<file path="config.mk">
export PLATFORM = asap7
export DESIGN_NAME = alu_reservation_station_flat
export DESIGN_NICKNAME = d
export VERILOG_FILES = /design/src/rtl/mips_core_pkg.sv /design/src/rtl/reserv_stat_alu_ifc.sv /design/src/rtl/rs_select.sv /design/src/rtl/alu_reservation_station.sv /design/src/flat_wrapper.sv
export SDC_FILE = /design/constraint.sdc
export NUM_CORES = 1
export LEC_CHECK = 0
export BUFFER_PORTS_ARGS = -buffer_cell BUFx2_ASAP7_75t_R
export CORE_UTILIZATION = 25
export CORNER = TC
export DETAILED_ROUTE_END_ITERATION = 6
export PLACE_DENSITY = 0.39
export SETUP_SLACK_MARGIN = 40.0
export SKIP_CTS_REPAIR_TIMING = 1
export SLEW_MARGIN = 20
export SYNTH_ARGS = -nofsm -noshare
export SYNTH_HDL_FRONTEND = slang
export SYNTH_SLANG_ARGS = --single-unit
</file>
<file path="constraint.sdc">
# times in ps, capacitances in fF
create_clock -name clk -period 2440 [get_ports clk]
set_input_delay 366 -clock clk [delete_from_list [all_inputs] [get_ports clk]]
set_output_delay 366 -clock clk [all_outputs]
set_load 2 [all_outputs]
</file>
<file path="src/rtl/mips_core_pkg.sv">
// mips_core_pkg: shared core widths and ALU control encoding.
package mips_core_pkg;
  localparam int DATA_WIDTH = 32;
  localparam int TAG_WIDTH = 4;
  typedef enum logic [3:0] {
    ALUCTL_NOP, ALUCTL_ADD, ALUCTL_ADDU, ALUCTL_SUB, ALUCTL_SUBU,
    ALUCTL_AND, ALUCTL_OR, ALUCTL_XOR, ALUCTL_NOR, ALUCTL_SLT,
    ALUCTL_SLTU, ALUCTL_SLL, ALUCTL_SRL, ALUCTL_SRA, ALUCTL_LUI
  } alu_ctl_t;
endpackage

</file>
<file path="src/rtl/reserv_stat_alu_ifc.sv">
// reserv_stat_alu_ifc: issue channel from reservation station to ALU.
interface reserv_stat_alu_ifc #(parameter int TAG_WIDTH = mips_core_pkg::TAG_WIDTH);
  import mips_core_pkg::*;
  logic valid;
  alu_ctl_t alu_ctl;
  logic [DATA_WIDTH-1:0] op1;
  logic [DATA_WIDTH-1:0] op2;
  logic [TAG_WIDTH-1:0] tag;
  modport out (output valid, alu_ctl, op1, op2, tag);
  modport in (input valid, alu_ctl, op1, op2, tag);
endinterface

</file>
<file path="src/rtl/rs_select.sv">
// rs_select: priority encoder returning the lowest set request index.
module rs_select #(
  parameter int DEPTH = 4
) (
  input  logic [DEPTH-1:0] req,
  output logic [$clog2(DEPTH)-1:0] idx,
  output logic found
);
  localparam int IW = $clog2(DEPTH);
  always_comb begin
    idx = '0;
    found = 1'b0;
    for (int i = DEPTH - 1; i >= 0; i--) begin
      if (req[i]) begin
        idx = IW'(i);
        found = 1'b1;
      end
    end
  end
endmodule

</file>
<file path="src/rtl/alu_reservation_station.sv">
// alu_reservation_station: collapsing-queue ALU reservation station with CDB wakeup
// and oldest-ready issue.
module alu_reservation_station
  import mips_core_pkg::*;
#(
  parameter int DEPTH = 4,
  parameter int TAG_WIDTH = mips_core_pkg::TAG_WIDTH
) (
  input  logic clk,
  input  logic rst,
  input  logic flush,
  input  logic disp_valid,
  output logic disp_ready,
  input  alu_ctl_t disp_alu_ctl,
  input  logic [DATA_WIDTH-1:0] disp_op1,
  input  logic [DATA_WIDTH-1:0] disp_op2,
  input  logic disp_op1_rdy,
  input  logic disp_op2_rdy,
  input  logic [TAG_WIDTH-1:0] disp_op1_tag,
  input  logic [TAG_WIDTH-1:0] disp_op2_tag,
  input  logic [TAG_WIDTH-1:0] disp_tag,
  input  logic cdb_valid,
  input  logic [TAG_WIDTH-1:0] cdb_tag,
  input  logic [DATA_WIDTH-1:0] cdb_result,
  reserv_stat_alu_ifc.out issue
);
  localparam int IW = $clog2(DEPTH);
  localparam int CW = $clog2(DEPTH + 1);
  typedef struct packed {
    alu_ctl_t alu_ctl;
    logic [DATA_WIDTH-1:0] op1;
    logic [DATA_WIDTH-1:0] op2;
    logic op1_rdy;
    logic op2_rdy;
    logic [TAG_WIDTH-1:0] op1_tag;
    logic [TAG_WIDTH-1:0] op2_tag;
    logic [TAG_WIDTH-1:0] tag;
  } rs_entry_t;
  rs_entry_t ent [DEPTH];
  rs_entry_t woke [DEPTH];
  rs_entry_t nxt [DEPTH];
  rs_entry_t new_ent;
  logic [CW-1:0] count;
  logic [CW-1:0] post;
  logic [DEPTH-1:0] req;
  logic [IW-1:0] sel;
  logic found;
  logic accept;
  // Only operands still waiting compare tags; the dispatch bypass reuses this.
  function automatic rs_entry_t wake(input rs_entry_t e, input logic v,
                                     input logic [TAG_WIDTH-1:0] t,
                                     input logic [DATA_WIDTH-1:0] r);
    rs_entry_t w;
    w = e;
    if (v && !w.op1_rdy && w.op1_tag == t) begin
      w.op1 = r;
      w.op1_rdy = 1'b1;
    end
    if (v && !w.op2_rdy && w.op2_tag == t) begin
      w.op2 = r;
      w.op2_rdy = 1'b1;
    end
    return w;
  endfunction
  assign disp_ready = count < CW'(DEPTH);
  assign accept = disp_valid && disp_ready && !flush;
  assign post = count - CW'(found);
  always_comb begin
    new_ent = wake('{alu_ctl: disp_alu_ctl, op1: disp_op1, op2: disp_op2,
                     op1_rdy: disp_op1_rdy, op2_rdy: disp_op2_rdy,
                     op1_tag: disp_op1_tag, op2_tag: disp_op2_tag, tag: disp_tag},
                   cdb_valid, cdb_tag, cdb_result);
    for (int i = 0; i < DEPTH; i++) begin
      req[i] = (i < int'(count)) && ent[i].op1_rdy && ent[i].op2_rdy;
      woke[i] = wake(ent[i], cdb_valid, cdb_tag, cdb_result);
    end
  end
  rs_select #(.DEPTH(DEPTH)) u_select (.req(req), .idx(sel), .found(found));
  // Entries above the issued slot shift down; the new entry lands at the post-collapse tail.
  always_comb begin
    for (int i = 0; i < DEPTH; i++) begin
      nxt[i] = (found && i >= int'(sel)) ? woke[(i < DEPTH - 1) ? i + 1 : i] : woke[i];
      if (accept && i == int'(post)) nxt[i] = new_ent;
    end
  end
  always_ff @(posedge clk or posedge rst) begin
    if (rst) begin
      count <= '0;
      for (int i = 0; i < DEPTH; i++) ent[i] <= '0;
    end else if (flush) begin
      count <= '0;
      for (int i = 0; i < DEPTH; i++) ent[i] <= '0;
    end else begin
      count <= post + CW'(accept);
      for (int i = 0; i < DEPTH; i++) ent[i] <= nxt[i];
    end
  end
  assign issue.valid = found;
  assign issue.alu_ctl = found ? ent[sel].alu_ctl : ALUCTL_NOP;
  assign issue.op1 = found ? ent[sel].op1 : '0;
  assign issue.op2 = found ? ent[sel].op2 : '0;
  assign issue.tag = found ? ent[sel].tag : '0;
endmodule

</file>
<file path="src/flat_wrapper.sv">
// flat-port wrapper written by rule: the top's interface ports become plain ports
module alu_reservation_station_flat import mips_core_pkg::*;
#(
  parameter int DEPTH = 4,
  parameter int TAG_WIDTH = mips_core_pkg::TAG_WIDTH
)
  (clk, rst, flush, disp_valid, disp_ready, disp_alu_ctl, disp_op1, disp_op2, disp_op1_rdy, disp_op2_rdy, disp_op1_tag, disp_op2_tag, disp_tag, cdb_valid, cdb_tag, cdb_result, issue_valid, issue_alu_ctl, issue_op1, issue_op2, issue_tag);
  reserv_stat_alu_ifc #(.TAG_WIDTH(TAG_WIDTH)) issue_i ();
  input  logic clk;
  input  logic rst;
  input  logic flush;
  input  logic disp_valid;
  output logic disp_ready;
  input  alu_ctl_t disp_alu_ctl;
  input  logic [DATA_WIDTH-1:0] disp_op1;
  input  logic [DATA_WIDTH-1:0] disp_op2;
  input  logic disp_op1_rdy;
  input  logic disp_op2_rdy;
  input  logic [TAG_WIDTH-1:0] disp_op1_tag;
  input  logic [TAG_WIDTH-1:0] disp_op2_tag;
  input  logic [TAG_WIDTH-1:0] disp_tag;
  input  logic cdb_valid;
  input  logic [TAG_WIDTH-1:0] cdb_tag;
  input  logic [DATA_WIDTH-1:0] cdb_result;
  output wire logic [$bits(issue_i.valid)-1:0] issue_valid;
  output wire logic [$bits(issue_i.alu_ctl)-1:0] issue_alu_ctl;
  output wire logic [$bits(issue_i.op1)-1:0] issue_op1;
  output wire logic [$bits(issue_i.op2)-1:0] issue_op2;
  output wire logic [$bits(issue_i.tag)-1:0] issue_tag;
  assign issue_valid = issue_i.valid;
  assign issue_alu_ctl = issue_i.alu_ctl;
  assign issue_op1 = issue_i.op1;
  assign issue_op2 = issue_i.op2;
  assign issue_tag = issue_i.tag;
  alu_reservation_station #(.DEPTH(DEPTH), .TAG_WIDTH(TAG_WIDTH)) u_core (.clk(clk), .rst(rst), .flush(flush), .disp_valid(disp_valid), .disp_ready(disp_ready), .disp_alu_ctl(disp_alu_ctl), .disp_op1(disp_op1), .disp_op2(disp_op2), .disp_op1_rdy(disp_op1_rdy), .disp_op2_rdy(disp_op2_rdy), .disp_op1_tag(disp_op1_tag), .disp_op2_tag(disp_op2_tag), .disp_tag(disp_tag), .cdb_valid(cdb_valid), .cdb_tag(cdb_tag), .cdb_result(cdb_result), .issue(issue_i));
endmodule
</file>
==> impl_metrics.py, run 1 <==
metrics = {
    "status": {
        "outcome": "completed",
    },
    "sta": {
        "hold_violations": 0,
        "tightestPinTransition_ps": 244,
        "total_neg_setup_slack_ps": 0,
        "timing.final.ws_setup_ps": 1305,
        "final.setup_skew_ps": 14.1,
        "headroom_to_the_max_slew_limit": 0.237,
        "hold-worst-slack_ps": 58.4,
        "clock.fmax_mhz": 881,
        "slew_violations": 0,
        "final_period_minus_worst_setup_slack_ps": 1135,
        "post-route-period-util": 0.465,
        "grt_setup_unrepaired": "no",
        "setup-violations-final": 0,
    },
    "worst_setup_path": {
        "crit_arrival_ps": 769,
        "slowest_stage": "AO21x2_ASAP7_75t_R",
        "rr_worst_depth": 10,
        "cp_cell_instances": "NAND3x2, AND2x2, AO21x2, BUFx3, BUFx3, NAND2x1, OA211x2, OA21x2, BUFx2",
        "startpoint_type": "flip-flop",
        "critical_path.endpoint_type": "primary output",
        "slowest_delay_ps": 111,
        "r2r_slack_ps": 1706,
        "worst_r2r_endpoint": "u_core.ent[290]$_DFFE_PP0P_",
        "r2r-start": "u_core.count[1]$_DFF_PP0_",
        "required_worst_endpoint_ps": 2074,
        "timing.critical_path.mode_cell": "BUFx3_ASAP7_75t_R",
        "timing_worst_setup_path_type": "flip-flop to primary output",
        "worst-path-max-fanout": 40,
    },
    "placement": {
        "post-dp-hpwl_um": 8700,
        "place_area_um2": 382,
        "io_buffer_count": 196,
        "finalWeightedCongestion": 0.575,
        "pre_cts_ws_ps": 1423,
    },
    "cts": {
        "htree_num_levels": 1,
        "clock_path_buffers": 3,
        "clkSlewWorstSetupHoldPaths_ps": 16,
        "cts_inserted_buffers": 24,
        "clk_root_buffer_cell": "BUFx8_ASAP7_75t_R",
        "tritoncts_num_sinks": 331,
        "clock_insertion_delay_at_the_later_pin_of_the_skew_report_ps": 105,
        "cts_tree": "built",
    },
    "routing": {
        "route.vias.total": 31750,
        "length_of_routed_m3_wiring_um": 7010,
        "routed_wl_um": 14400,
        "vias_per_cell": 9.29,
        "drt_pre_antenna_iters": 5,
        "detail_route.wl_per_cell_um": 4.21,
        "drcViolationCount": 0,
        "drt.antenna.violating_nets": 0,
        "m4WireLength_um": 1320,
        "drt_initial_violations": 839,
        "m2_length_um": 5620,
    },
    "yosys": {
        "ys.flop_type": "DFFASRHQNx1_ASAP7_75t_R",
        "post_synth_arst_share": 1.00,
        "ys_seq_area_frac": 0.348,
        "syn-instance-count": 2730,
        "yosys_warnings": 1,
        "synthDistinctLibCells": 41,
        "yosys_register_bits": 331,
        "synthesis.area_um2": 360,
        "synthesis.area_per_instance_um2": 0.132,
    },
    "global_route": {
        "grt_pass1_vias": 27274,
        "global_route.peak_usage_layer": "M2",
        "globalRoutem2Util": 0.242,
        "total_gr_overflow": 0,
        "m3_track_utilization_from_global_routing": 0.211,
        "track_usage": 0.103,
        "grt_first_pass_wirelength_um": 19700,
        "m4_usage": 0.0259,
        "grt_start_max_net_pins": 125,
    },
    "worst_hold_path": {
        "worstHoldPathCells": 1,
        "hold-path-endpoint": "u_core.ent[268]$_DFFE_PP0P_",
        "hold_path_class": "flip-flop to flip-flop",
        "timing.hold.worst.start": "u_core.ent[268]$_DFFE_PP0P_",
    },
    "layout": {
        "post_layout_net_count": 3171,
        "area_overhead_of_the_layout_relative_to_synthesis_pct": 9.82,
        "final_core_util": 0.276,
        "filler_cell_count": 6586,
        "num_antenna_cells": 0,
        "ratio_of_cells_with_drive_above_1_in_the_final_layout": 0.345,
        "post-route-cell-area_um2": 395,
        "multiInputGateArea_um2": 200,
        "ff_latch_area_um2": 125,
    },
    "pwr": {
        "worst_ir_drop_vdd_v": 0.000567,
        "power-per-cell-area_nw_per_um2": 1120,
        "power.leakage_uw": 0.312,
    },
    "run": {
        "max_cap_violations": 0,
    },
    "floorplanning": {
        "floorplan.core_area_um2": 1430,
        "die_area_um2": 1600,
        "boundaryPins": 197,
        "initial_standard_cell_utilization_of_the_core": 0.251,
        "die_w_um": 40.0,
        "die_y_um": 40.0,
        "rows": 140,
    },
}
-- kinds of logic (layout without fill, tap and decap cells) --
kind of cell	after synthesis	after routing	synth area share
compound gates	1170	1170	0.383
other cells	1	331	0.000121
flops	331	331	0.348
simple gates	635	635	0.161
buf+inv	568	574	0.0956
xor+xnor	25	25	0.0111
-- sequential cells by signal (all words and copies together) (netlist names) --
register      flops
u_core.count      3
u_core.ent      328
-- cells in the mapped netlist, drive strengths merged, types with 2 or more instances --
master	n	area (um^2)
NAND3	2	0.452
NOR3	3	0.481
AND5	36	4.37
AO32	65	7.58
AOI21	15	1.75
AND3	46	4.02
NAND2	309	27.1
DFFASRHQN	331	125
OA211	381	44.4
XNOR2	15	2.41
AO21	216	18.9
AND2	57	4.99
AND4	3	0.306
AO211	2	0.467
OA222	34	5.95
AO221	34	4.96
AO222	3	0.525
OR5	5	0.583
OA21	170	17.4
OAI21	51	5.95
OR2	79	6.91
OR3	19	1.66
BUF	293	22.4
AOI22	97	14.1
AOI211	34	5.95
OAI22	64	9.33
OR4	37	3.78
NOR2	39	3.41
INV	275	12.0
XOR2	10	1.60
-- metal layers --
layer / up-vias / part of all wire
M3: 2451 / 0.49
M1: 10278 / -
M5: 4 / 0.031
M2: 18700 / 0.39
M6: 2 / 0
M7: - / 0.00035
M4: 315 / 0.092
-- worst max-delay path by stage --
stage / cells past startpoint / end / start
3_3_place_gp: 9 / issue_op1[9] / u_core.count[1]$_DFF_PP0_
4_1_cts: 9 / issue_op1[7] / u_core.count[1]$_DFF_PP0_
5_1_grt: 9 / issue_op1[7] / u_core.count[1]$_DFF_PP0_
3_5_place_dp: 9 / issue_op1[7] / u_core.count[1]$_DFF_PP0_
2_1_floorplan: 1 / u_core.count[0]$_DFF_PP0_ / rst
6_report: 9 / issue_op1[7] / u_core.count[1]$_DFF_PP0_
-- worst max-delay path: cells and delay by family, from the launching register on --
kind,cells,cell delay (ps)
buffers and inverters,3,160
and+or+nand+nor,3,171
DFF,1,101
AOI/OAI and AO/OA,3,179
-- power by group --
group,internal (uW),switching [uW],leakage (uW)
Combinational,64.5,82.5,0.248
Sequential,129,17.5,0.0491
Clock,79.6,69.6,0.0152
-- through the flow --
step	cells	power [uW]
global route	3417	457
floorplan	3060	265
CTS	3408	442
global placement	3364	292
detailed placement	3364	292
finish	3417	443
-- cell type report --
class,instances,share of cell area
Timing Repair Buffer,255,0.0578
Multi-Input combinational cell,1830,0.506
Tap cell,351,0.0259
Tie cell,331,0.0366
Clock buffer,34,0.0228
Sequential cell,331,0.317
Clock inverter,10,0.00295
Inverter,275,0.0306
-- cell usage in the layout (no fill, tap or decap), types with 10 or more instances in the layout --
cell type,n
AO221x1_ASAP7_75t_R,34
NAND2x1_ASAP7_75t_R,307
OAI22x1_ASAP7_75t_R,64
AND3x1_ASAP7_75t_R,46
XOR2x2_ASAP7_75t_R,10
DFFASRHQNx1_ASAP7_75t_R,331
BUFx2_ASAP7_75t_R,196
AOI21x1_ASAP7_75t_R,15
OA222x2_ASAP7_75t_R,34
AND2x2_ASAP7_75t_R,57
INVx1_ASAP7_75t_R,273
AOI211x1_ASAP7_75t_R,34
OR2x2_ASAP7_75t_R,79
BUFx3_ASAP7_75t_R,45
OR3x1_ASAP7_75t_R,19
XNOR2x2_ASAP7_75t_R,15
OAI21x1_ASAP7_75t_R,51
NOR2x1_ASAP7_75t_R,39
AOI22x1_ASAP7_75t_R,97
OA211x2_ASAP7_75t_R,381
OA21x2_ASAP7_75t_R,170
AND5x1_ASAP7_75t_R,35
BUFx16f_ASAP7_75t_R,23
TIEHIx1_ASAP7_75t_R,331
AO32x1_ASAP7_75t_R,65
OR4x1_ASAP7_75t_R,37
AO21x1_ASAP7_75t_R,215
Power figures use the tool's default switching activity.
==> inputs of run 2 (changes only) <==
clock period = 1170 ps   (was 2440 ps; I/O delays follow)
==> impl_metrics.py, run 2 (synthesized netlist as in run 1, its figures left out) <==
metrics = {
    "worst_setup_path": {
        "worst-path-max-fanout": 64,
        "slowest_stage": "DFFASRHQNx1_ASAP7_75t_R",
        "startpoint_type": "flip-flop",
        "timing_worst_setup_path_type": "flip-flop to primary output",
        "cp_cell_instances": "NAND3x2, AOI21x1, BUFx3, AND2x2, BUFx3, OA211x2, OA21x2, BUFx2",
        "timing.critical_path.mode_cell": "BUFx3_ASAP7_75t_R",
        "r2r_slack_ps": 451,
        "slowest_delay_ps": 107,
        "rr_worst_depth": 10,
        "required_worst_endpoint_ps": 995,
        "worst_r2r_endpoint": "u_core.ent[287]$_DFFE_PP0P_",
        "buffers_plus_inverters_on_the_worst_setup_path": 3,
        "critical_path.endpoint_type": "primary output",
        "critical_path.top_delay_family": "buffers and inverters",
        "crit_arrival_ps": 672,
        "worst_setup_path_startpoint": "u_core.count[2]$_DFF_PP0_",
        "r2r-start": "u_core.count[2]$_DFF_PP0_",
    },
    "sta": {
        "hold_violations": 0,
        "slew_violations": 0,
        "tightestPinTransition_ps": 254,
        "final_period_minus_worst_setup_slack_ps": 847,
        "setup-violations-final": 0,
        "timing.final.ws_setup_ps": 323,
        "post-route-period-util": 0.724,
        "final.setup_skew_ps": 10.4,
        "clock.fmax_mhz": 1180,
        "headroom_to_the_max_slew_limit": 0.206,
        "hold-worst-slack_ps": 58.4,
        "grt_setup_unrepaired": "no",
        "total_neg_setup_slack_ps": 0,
    },
    "floorplanning": {
        "floorplan.core_area_um2": 1430,
        "die_y_um": 40.0,
        "die_area_um2": 1600,
        "die_w_um": 40.0,
        "initial_standard_cell_utilization_of_the_core": 0.251,
        "rows": 140,
        "boundaryPins": 197,
    },
    "global_route": {
        "grt_pass1_vias": 27600,
        "grt_start_max_net_pins": 135,
        "grt_first_pass_wirelength_um": 19600,
        "track_usage": 0.102,
        "total_gr_overflow": 0,
    },
    "layout": {
        "most-common-layout-cells": "OA211x2_ASAP7_75t_R (381), DFFASRHQNx1_ASAP7_75t_R (331), TIEHIx1_ASAP7_75t_R (331)",
        "post_layout_net_count": 3173,
        "filler_cell_count": 6607,
        "biggestRegsByFlops": "u_core.ent: 328 flops, u_core.count: 3 flops",
        "area_overhead_of_the_layout_relative_to_synthesis_pct": 9.45,
        "ratio_of_cells_with_drive_above_1_in_the_final_layout": 0.345,
        "final_core_util": 0.275,
        "mostFrequentLayoutCell": "OA211x2_ASAP7_75t_R",
        "num_antenna_cells": 0,
        "largest_reg_flops": 328,
        "regMostFlops": "u_core.ent",
    },
    "routing": {
        "drt_pre_antenna_iters": 4,
        "m2_length_um": 5450,
        "length_of_routed_m3_wiring_um": 7120,
        "drt_initial_violations": 724,
        "drt.antenna.violating_nets": 0,
        "m4WireLength_um": 1290,
        "route.vias.total": 31609,
        "detail_route.wl_per_cell_um": 4.17,
        "vias_per_cell": 9.25,
        "routed_wl_um": 14300,
        "drcViolationCount": 0,
    },
    "cts": {
        "cts_tree": "built",
        "clk_root_buffer_cell": "BUFx8_ASAP7_75t_R",
        "clock_insertion_delay_at_the_later_pin_of_the_skew_report_ps": 100,
        "htree_num_levels": 1,
        "cts_inserted_buffers": 23,
        "clkSlewWorstSetupHoldPaths_ps": 18,
        "tritoncts_num_sinks": 331,
        "clock_path_buffers": 3,
    },
    "placement": {
        "pre_cts_ws_ps": 439,
        "finalWeightedCongestion": 0.564,
        "post-dp-hpwl_um": 8650,
        "io_buffer_count": 196,
    },
    "worst_hold_path": {
        "timing.hold.worst.start": "u_core.ent[265]$_DFFE_PP0P_",
        "hold_path_class": "flip-flop to flip-flop",
        "hold-path-endpoint": "u_core.ent[265]$_DFFE_PP0P_",
        "worstHoldPathCells": 1,
    },
    "status": {
        "outcome": "completed",
    },
    "pwr": {
        "power-per-cell-area_nw_per_um2": 2290,
        "power.leakage_uw": 0.309,
        "worst_ir_drop_vdd_v": 0.00127,
    },
    "run": {
        "max_cap_violations": 0,
    },
}
==> run 2: where the power goes <==
group	leakage (uW)	internal, uW	switching (uW)
registers	0.0491	268	36.5
clock network	0.0138	156	136
logic	0.246	135	171
total	0.309	558	344
==> run 2: cell type report <==
cell class                 instances  area, um^2  share of cell area
multi-input combinational       1830         200               0.508
sequential                       331         125               0.318
timing repair buffer             258        22.5              0.0572
tie                              331        14.5              0.0367
inverter                         275        12.1              0.0307
tap                              351        10.2              0.0260
clock buffer                      36        8.72              0.0221
clock inverter                     5       0.437             0.00111
==> run 2: metrics by stage <==
step                area (um^2)  std cells  total power (uW)
floorplan                   375       3060               552
global placement            382       3368               609
detailed placement          382       3368               610
CTS                         391       3409               902
global route                394       3417               933
finish                      394       3417               903
==> run 2: routing by layer <==
metal,share of wire,track usage,up-vias
M1,-,-,10280
M2,0.38,0.237,18749
M3,0.50,0.216,2324
M4,0.090,0.0242,254
M5,0.028,0.0183,2
M6,0,0,0
M7,0,0,-
==> run 2: worst reg2reg max path: stages (launching register included) <==
cell and delay (ps):
DFFASRHQNx1_ASAP7_75t_R 107, NAND3x2_ASAP7_75t_R 65, AOI21x1_ASAP7_75t_R 18, BUFx3_ASAP7_75t_R 56, AO21x1_ASAP7_75t_R 43, BUFx3_ASAP7_75t_R 45, NAND3x1_ASAP7_75t_R 34, BUFx3_ASAP7_75t_R 73
NAND2x1_ASAP7_75t_R 141, BUFx3_ASAP7_75t_R 74, OAI22x1_ASAP7_75t_R 35
==> run 2: worst max-delay path by stage <==
stage	endpoint	slack (ps)	depth (start not counted)
after floorplan	u_core.count[0]$_DFF_PP0_	76	1
after global placement	issue_op1[18]	444	8
after detailed placement	issue_op1[5]	439	8
after CTS	issue_op1[5]	325	8
after global routing	issue_op1[6]	291	8
final	issue_op1[16]	323	8
